### src/rtl/inc_pulse_pkg.sv
// Shared types and defaults for the inc_pulse_gen push-button conditioner.
// Optional auto-repeat is selected with the INC_AUTO_REPEAT_EN macro in the top.
package inc_pulse_pkg;

    // Conditioner FSM states, 3-bit encoding
    typedef enum logic [2:0] {
        IDLE        = 3'd0,
        DEB_PRESS   = 3'd1,
        HOLD_DELAY  = 3'd2,
        HOLD_REPEAT = 3'd3,
        DEB_RELEASE = 3'd4
    } inc_state_e;

    // Default timing constants (clk cycles)
    localparam int DEF_DEB_CYCLES   = 16;
    localparam int DEF_REPEAT_DELAY = 64;
    localparam int DEF_REPEAT_RATE  = 16;
    localparam int DEF_CNT_W        = 8;

    // True when every timing value is at least 2 and fits in a w-bit timer
    function automatic bit cfg_ok(input int deb, input int dly, input int rate, input int w);
        longint cap;
        cap = (longint'(1) << w) - 1;
        return (deb >= 2) && (dly >= 2) && (rate >= 2) &&
               (longint'(deb) <= cap) && (longint'(dly) <= cap) && (longint'(rate) <= cap);
    endfunction

endpackage

### src/rtl/sync_2ff.sv
// Generic two-flop synchroniser for raw asynchronous pins (button, up_down_sel, ...).
// Both stages clear asynchronously on reset.
module sync_2ff #(
    parameter int W = 1
) (
    input  logic         clk,
    input  logic         reset,
    input  logic [W-1:0] d,
    output logic [W-1:0] q
);

    logic [W-1:0] meta;

    // Two back-to-back flops; the first may go metastable, the second resolves it
    always_ff @(posedge clk or posedge reset) begin
        if (reset) begin
            meta <= '0;
            q    <= '0;
        end else begin
            meta <= d;
            q    <= meta;
        end
    end

endmodule

### src/rtl/inc_pulse_gen.sv
// Push-button conditioner: synchronises and debounces btn_in, emits one-cycle
// registered inc pulses and exports the debounced level.
// Macro INC_AUTO_REPEAT_EN enables hold-to-repeat (HOLD_REPEAT state, repeating
// output); without it a press yields exactly one inc and repeating is tied 0.
module inc_pulse_gen
    import inc_pulse_pkg::*;
#(
    parameter int DEB_CYCLES   = DEF_DEB_CYCLES,
    parameter int REPEAT_DELAY = DEF_REPEAT_DELAY,
    parameter int REPEAT_RATE  = DEF_REPEAT_RATE,
    parameter int CNT_W        = DEF_CNT_W
) (
    input  logic clk,
    input  logic reset,
    input  logic btn_in,
    output logic inc,
    output logic btn_level,
    output logic repeating
);

    // Illegal timing configurations are rejected at elaboration
    if (!cfg_ok(DEB_CYCLES, REPEAT_DELAY, REPEAT_RATE, CNT_W)) begin : g_bad_cfg
        $error("inc_pulse_gen: timing parameters must be >= 2 and fit in CNT_W bits");
    end

    // Terminal timer values: a phase of N cycles ends when tmr reaches N-1
    localparam logic [CNT_W-1:0] DEB_LAST  = CNT_W'(DEB_CYCLES - 1);
`ifdef INC_AUTO_REPEAT_EN
    localparam logic [CNT_W-1:0] DLY_LAST  = CNT_W'(REPEAT_DELAY - 1);
    localparam logic [CNT_W-1:0] RATE_LAST = CNT_W'(REPEAT_RATE - 1);
`endif

    logic             sync;
    inc_state_e       state;
    inc_state_e       state_nxt;
    logic [CNT_W-1:0] tmr;
    logic             tmr_reload;
    logic             inc_nxt;

    sync_2ff #(.W(1)) u_sync (
        .clk   (clk),
        .reset (reset),
        .d     (btn_in),
        .q     (sync)
    );

    // State register and registered inc pulse
    always_ff @(posedge clk or posedge reset) begin
        if (reset) begin
            state <= IDLE;
            inc   <= 1'b0;
        end else begin
            state <= state_nxt;
            inc   <= inc_nxt;
        end
    end

    // Shared timer: zero on any state change or repeat reload, else saturating count
    always_ff @(posedge clk or posedge reset) begin
        if (reset) begin
            tmr <= '0;
        end else if ((state_nxt != state) || tmr_reload) begin
            tmr <= '0;
        end else if (tmr != '1) begin
            tmr <= tmr + CNT_W'(1);
        end
    end

    // Next-state and pulse decode; a sync change always outranks a timer terminal
    always_comb begin
        state_nxt  = state;
        tmr_reload = 1'b0;
        inc_nxt    = 1'b0;
        case (state)
            IDLE: begin
                if (sync) state_nxt = DEB_PRESS;
            end
            DEB_PRESS: begin
                if (!sync) begin
                    state_nxt = IDLE;
                end else if (tmr == DEB_LAST) begin
                    state_nxt = HOLD_DELAY;
                    inc_nxt   = 1'b1;
                end
            end
            HOLD_DELAY: begin
                if (!sync) begin
                    state_nxt = DEB_RELEASE;
                end
`ifdef INC_AUTO_REPEAT_EN
                else if (tmr == DLY_LAST) begin
                    state_nxt = HOLD_REPEAT;
                    inc_nxt   = 1'b1;
                end
`endif
            end
            HOLD_REPEAT: begin
`ifdef INC_AUTO_REPEAT_EN
                if (!sync) begin
                    state_nxt = DEB_RELEASE;
                end else if (tmr == RATE_LAST) begin
                    inc_nxt    = 1'b1;
                    tmr_reload = 1'b1;
                end
`else
                // Unreachable without auto-repeat; recover to a known state
                state_nxt = IDLE;
`endif
            end
            DEB_RELEASE: begin
                if (sync) begin
                    state_nxt = HOLD_DELAY;
                end else if (tmr == DEB_LAST) begin
                    state_nxt = IDLE;
                end
            end
            default: begin
                state_nxt = IDLE;
            end
        endcase
    end

    // Debounced level is high from accepted press until accepted release
    assign btn_level = (state == HOLD_DELAY) || (state == HOLD_REPEAT) || (state == DEB_RELEASE);

`ifdef INC_AUTO_REPEAT_EN
    assign repeating = (state == HOLD_REPEAT);
`else
    assign repeating = 1'b0;
`endif

endmodule

### config.mk
export PLATFORM = asap7
export DESIGN_NAME = inc_pulse_gen
export DESIGN_NICKNAME = d
export VERILOG_FILES = /design/src/rtl/inc_pulse_pkg.sv /design/src/rtl/sync_2ff.sv /design/src/rtl/inc_pulse_gen.sv
export SDC_FILE = /design/constraint.sdc
export NUM_CORES = 1
export LEC_CHECK = 0
export BUFFER_PORTS_ARGS = -buffer_cell BUFx2_ASAP7_75t_R
export CAP_MARGIN = 15
export CELL_PAD_IN_SITES_DETAIL_PLACEMENT = 2
export CELL_PAD_IN_SITES_GLOBAL_PLACEMENT = 2
export CORE_UTILIZATION = 42
export CORNER = BC
export CTS_CLUSTER_SIZE = 8
export DETAILED_ROUTE_END_ITERATION = 8
export PLACE_DENSITY = 0.92
export SETUP_SLACK_MARGIN = 40.0
export SLEW_MARGIN = 30
export SYNTH_ARGS = -nofsm -noshare
export SYNTH_HDL_FRONTEND = slang
export SYNTH_SLANG_ARGS = --single-unit
### constraint.sdc
# times in ps, capacitances in fF
create_clock -name clk -period 530 [get_ports clk]
set_input_delay 79.5 -clock clk [delete_from_list [all_inputs] [get_ports clk]]
set_output_delay 79.5 -clock clk [all_outputs]
set_load 5 [all_outputs]
==> metrics.txt, run 1 <==
final WL 214 um; Reg clk slew, reported paths roughly 18 ps; maximum clock frequency around 4.2 GHz; Nets 100; DR vias between 700 and 800; worst hold path class reg -> reg; critical path class reg -> out; Syn Inst Count 79; Avg WL per Cell about 1.6 um; slowest stage delay, CP between 50 and 60 ps; Ys Warns 1; pwr dens 4275 nW/um^2; P_leak ~5.4 nW; Seq/Total Area, Yosys between 40% and 50%; share of the synthesized area in the top cell type 48.53%; All-Layer GR Usage 6.069%; post-route minimum period roughly 240 ps; WP data arrival around 160 ps; Reg2Reg Setup Slack 330 ps; R2R Path End tmr[0]; Area Overhead vs Synth 16.80%; DP HPWL between 150 and 200 um; Tot Pwr ~0.000055 W; Setup Skew around 1.9 ps; DIE AREA about 50 um^2; DRC Markers 0; # rows 18; main area contributors after synthesis DFFASRHQNx1 49%, AND3x1 6.4%, NAND2x1 6.4%, OA21x2 5.6%, INVx1 3.6%; Tightest Pin Transition ~84 ps; Synth async-reset ratio between 90% and 100%; post-synthesis register bit count 14; port bufs 4; Final Cycle Share 45.26%; 1st-iter DRT viols 20; Rel. slew slack 73.87%; TNS Setup 0 ps; R2R Path Start tmr[0]; antenna-violating nets left 0; core box area between 20 and 25 um^2; syn avg cell area 0.1384 um^2; Final Slew Violations 0; DR vias/cell 5.641; Top FF cell, synth DFFASRHQNx1; share of cells above drive strength 1 roughly 23%; Layout fillers 175; delay-heaviest family, CP flip-flops; Final Hold Fails 0; CTS Hold Bufs 0; Syn Std Cell Area 10.94 um^2; total inserted antenna cells 0; gp weighted congestion between 0.4 and 0.5; largest net degree at the start of global routing 15; CP Buf/Inv Count 2; CTS Sinks 14; io pins 6; CP max FO 4; Die H between 7 and 8 um; Max Cap Viol 0; Clock Path Buffers 2; most common cell in the netlist DFFASRHQNx1; clock latency at the later pin of the worst-skew pair 31 ps; Initial Util approximately 44%; Worst Hold Depth 1; critical path's slowest cell DFFASRHQNx1; H-tree lvl count 1; Hold Crit Endpoint u_sync.q; Final setup viols 0; RSZ-0062 raised after global routing false; first-pass GRT wire length between 300 and 400 um; Pre-antenna DRT Iters 4; outcome finished clean; CTS tree built; Post-CTS Setup Bufs 0; min-delay src u_sync.meta; cts bufs inserted 3; CP Cell Sequence INVx1 > NOR2x1 > AO21x1 > BUFx2; CTS resizes 0; synth unique cells 23; Post-synth top cells 14 x DFFASRHQNx1, 9 x INVx1, 8 x AND3x1, 8 x NAND2x1, 6 x OA21x2; number of global-route vias before repair ~740; register area roughly 5.3 um^2; crit path launch type register; R2R cell count 4; area occupied by multi-input gates around 4.9 um^2; area leader, netlist DFFASRHQNx1; Critical Path RT roughly 450 ps; Root Driver BUFx2; Die W ~7.1 um; Max VDD drop between 1 and 1.5 mV; total gr overflow 0; CP endpoint kind output pin
-- cell usage in the layout, fill, tap and decap left out, types with 2 or more instances in the layout --
| cell type | synthesis | layout |
|---|---|---|
| NOR2x1 | 4 | 4 |
| OAI21x1 | 2 | 2 |
| AND3x1 | 8 | 8 |
| OA21x2 | 6 | 6 |
| OR3x1 | 4 | 4 |
| OR2x2 | 2 | 2 |
| BUFx2 | 4 | 7 |
| AND4x2 | 2 | 2 |
| INVx1 | 9 | 9 |
| OR4x1 | 3 | 3 |
| AO21x1 | 3 | 3 |
| DFFASRHQNx1 | 14 | 14 |
| TIEHIx1 | 1 | 14 |
| NAND2x1 | 8 | 8 |
-- per-layer routing --
metal	wire length, um	GRT usage (%)	up-vias
M2	74	12.22	409
M1	-	-	285
M4	18	1.669	5
M3	116	13.30	40
M5	5	2.218	0
M7	0	0	-
M6	0	0	0
-- worst max-delay path by stage --
stage / startpoint / end / slack (ps) / cells after the start
after floorplan: tmr[0] / tmr[0] / 342 / 4
after global placement: state[2] / btn_level / 332 / 4
after detailed placement: state[2] / btn_level / 329 / 4
after CTS: state[2] / btn_level / 290 / 4
after global routing: state[2] / btn_level / 284 / 4
final: state[2] / btn_level / 290 / 4
-- power by group --
part	leakage [nW]	internal, W	switching [W]
registers	1.47	0.0000259	0.00000193
clock network	0.130	0.00000769	0.0000122
logic	3.82	0.00000296	0.00000388
total	5.42	0.0000366	0.0000180
-- layout make-up --
class,count,share of cell area [%]
flip-flops and latches,14,41.55
multi-input cells,50,38.01
well taps,36,8.219
tie cells,15,5.137
inverters,9,3.082
repair buffers,4,2.283
clock buffers,3,1.712
-- per-stage QoR --
step / std cells / util, % / area [um^2] / hold slack, ps / setup slack, ps
3_3_place_gp: 128 / 50.89 / 12.55 / 32.05 / 331.6
2_1_floorplan: 92 / - / 11.50 / 30.83 / 341.5
4_1_cts: 131 / 51.77 / 12.77 / 33.56 / 289.6
3_5_place_dp: 128 / 50.89 / 12.55 / 33.14 / 328.9
6_report: 131 / 51.77 / 12.77 / 33.08 / 290.1
5_1_grt: 131 / 51.77 / 12.77 / 33.68 / 284.2
-- logic make-up after synthesis --
kind of cell           after synthesis  synth area share, %
buffers and inverters               13                6.267
AO/OA/AOI/OAI                       15                14.67
other                                2               0.8000
flip-flops                          14                48.53
AND/OR/NAND/NOR                     35                29.73
-- sequential cells by signal, indices dropped and copies added, names as in the netlist --
register / cells
tmr: 8
state: 3
inc: 1
u_sync.meta: 1
u_sync.q: 1
Power figures use the tool's default switching activity.
==> run 2, diff against run 1 <==
--- a/config.mk
+++ b/config.mk
@@ -9,11 +9,11 @@
 export CAP_MARGIN = 15
 export CELL_PAD_IN_SITES_DETAIL_PLACEMENT = 2
 export CELL_PAD_IN_SITES_GLOBAL_PLACEMENT = 2
-export CORE_UTILIZATION = 42
+export CORE_UTILIZATION = 39
 export CORNER = BC
 export CTS_CLUSTER_SIZE = 8
 export DETAILED_ROUTE_END_ITERATION = 8
-export PLACE_DENSITY = 0.92
+export PLACE_DENSITY = 0.87
 export SETUP_SLACK_MARGIN = 40.0
 export SLEW_MARGIN = 30
 export SYNTH_ARGS = -nofsm -noshare
==> constraint.sdc (replaced) <==
# times in ps, capacitances in fF
create_clock -name clk -period 240 [get_ports clk]
set_input_delay 36 -clock clk [delete_from_list [all_inputs] [get_ports clk]]
set_output_delay 36 -clock clk [all_outputs]
set_load 5 [all_outputs]
==> run 2 against run 1 <==
  * Count of clock-buffer cells in the layout increased by 1
  * Highest routed layer unchanged
  * Combinational power rose to 2.8 times the previous value
  * Non-clock buffer count grew 5
  * Final area rose by 5.8%
  * Sequential power rose by 120%
==> metrics.txt, run 2 (synthesized netlist as in run 1, its figures left out) <==
Final setup viols 0; Setup crit end tmr[0]; maximum clock frequency roughly 5.2 GHz; Clock Path Buffers 2; DRC Markers 0; total inserted antenna cells 0; crit path launch type register; wl on M2 about 84 um; port bufs 4; Biggest register tmr; All-Layer GR Usage 5.534%; commonest cells after routing, fill and taps aside 14 x DFFASRHQNx1, 14 x TIEHIx1, 9 x INVx1, 8 x NAND2x1, 8 x AND3x1; P_leak 6.212 nW; M3 wire len between 100 and 150 um; clock latency at the later pin of the worst-skew pair about 31 ps; Setup Skew 2.081 ps; Die W 7.295 um; gp weighted congestion about 0.48; outcome finished clean; Final Hold Fails 0; number of global-route vias before repair 741; max FFs per register 8; DIE AREA approximately 53 um^2; Final Cycle Share 80.66%; Critical Path RT around 270 ps; Rel. slew slack between 70% and 80%; H-tree lvl count 1; R2R Path Start tmr[1]; antenna-violating nets left 0; Layout fillers about 190; TNS Setup 0 ps; critical path class reg -> reg; Tightest Pin Transition between 80 and 90 ps; Pre-antenna DRT Iters 2; RSZ-0062 raised after global routing false; Reg clk slew, reported paths ~19 ps; R2R cell count 4; Max Cap Viol 0; Setup crit start tmr[1]; first-pass GRT wire length 352 um; Avg WL per Cell 1.647 um; fin util 50.30%; Max VDD drop approximately 3.8 mV; total gr overflow 0; 1st-iter DRT viols 1; DR vias/cell about 5.5; routed length on M4 about 9 um; Area Overhead vs Synth 23.60%; io pins 6; largest net degree at the start of global routing 15; Initial Util a little over 40%; Final Slew Violations 0; CTS Hold Bufs 0; Worst Hold Depth 1; CP endpoint kind register; Reg2Reg Setup Slack roughly 46 ps; CTS Sinks 14; CP max FO 6; register area approximately 5.3 um^2; pwr dens 10660 nW/um^2; worst hold path class in -> reg; DP HPWL between 150 and 200 um; Root Driver BUFx2; biggest regs tmr x8, state x3; DR vias ~770; CTS tree built; core box area between 20 and 30 um^2; cts bufs inserted 3; area occupied by multi-input gates approximately 4.9 um^2; WP data arrival ~220 ps; Nets about 110; share of cells above drive strength 1 28.71%; final WL 229 um; post-route minimum period ~190 ps; R2R Path End tmr[0]; Die H 7.295 um; # rows 19
run 2: cell types whose count changed in the layout (fill, tap and decap cells not counted):
| cell | previous run | this run |
|---|---|---|
| BUFx3 | 0 | 4 |
| OR4x1 | 3 | 2 |
| BUFx6f | 0 | 1 |
| BUFx8 | 0 | 1 |
| OR4x2 | 0 | 1 |
run 2: power by group:
group | switching [W] | internal [W]
Combinational | 0.0000101 | 0.00000895
Clock | 0.0000287 | 0.0000355
Sequential | 0.00000365 | 0.0000572
Total | 0.0000425 | 0.000102
run 2: worst min-delay path by stage:
stage | start | to | slack (ps)
after floorplan | btn_in | u_sync.meta | 26
after global placement | u_sync.meta | u_sync.q | 31
after detailed placement | u_sync.meta | u_sync.q | 36
after CTS | btn_in | u_sync.meta | 3
after global routing | btn_in | u_sync.meta | 2
final | btn_in | u_sync.meta | 2
run 2: timing repair:
action / 4_1_cts / 5_1_grt
setup buffers: 1 / 4
pin swaps: 0 / 2
gates resized for setup: 0 / 1
setup endpoints to repair: 1 / 2
run 2: area by class of cell:
type / count / share of cell area, %
Tap cell: 38 / 8.198
Timing Repair Buffer: 9 / 5.825
Multi-Input combinational cell: 50 / 36.03
Inverter: 9 / 2.913
Sequential cell: 14 / 39.27
Clock buffer: 4 / 2.913
Tie cell: 15 / 4.854
run 2: worst max-delay path: stages (launching register included):
cell and delay (ps):
DFFASRHQNx1 55, OR4x1 35, OR4x2 40, AO221x2 32, OA211x2 28
run 2: layer usage:
layer / track usage, % / part of all wire (%)
M7: 0 / 0
M6: 0 / 0
M5: 1.744 / 2.6
M4: 1.787 / 3.9
M3: 13.01 / 56
M2: 10.17 / 37
run 2: metrics by stage:
step / power [W] / cells / worst slack (ps) / area [um^2] / hold slack, ps
after floorplan: 0.00007619 / 92 / 51.51 / 11.50 / 26.03
after global placement: 0.00007743 / 130 / 44.76 / 12.61 / 31.37
after detailed placement: 0.00007810 / 130 / 40.40 / 12.61 / 35.84
after CTS: 0.0001417 / 135 / 40.40 / 13.09 / 2.770
after global routing: 0.0001470 / 139 / 40.52 / 13.52 / 1.654
final: 0.0001441 / 139 / 46.41 / 13.52 / 2.146
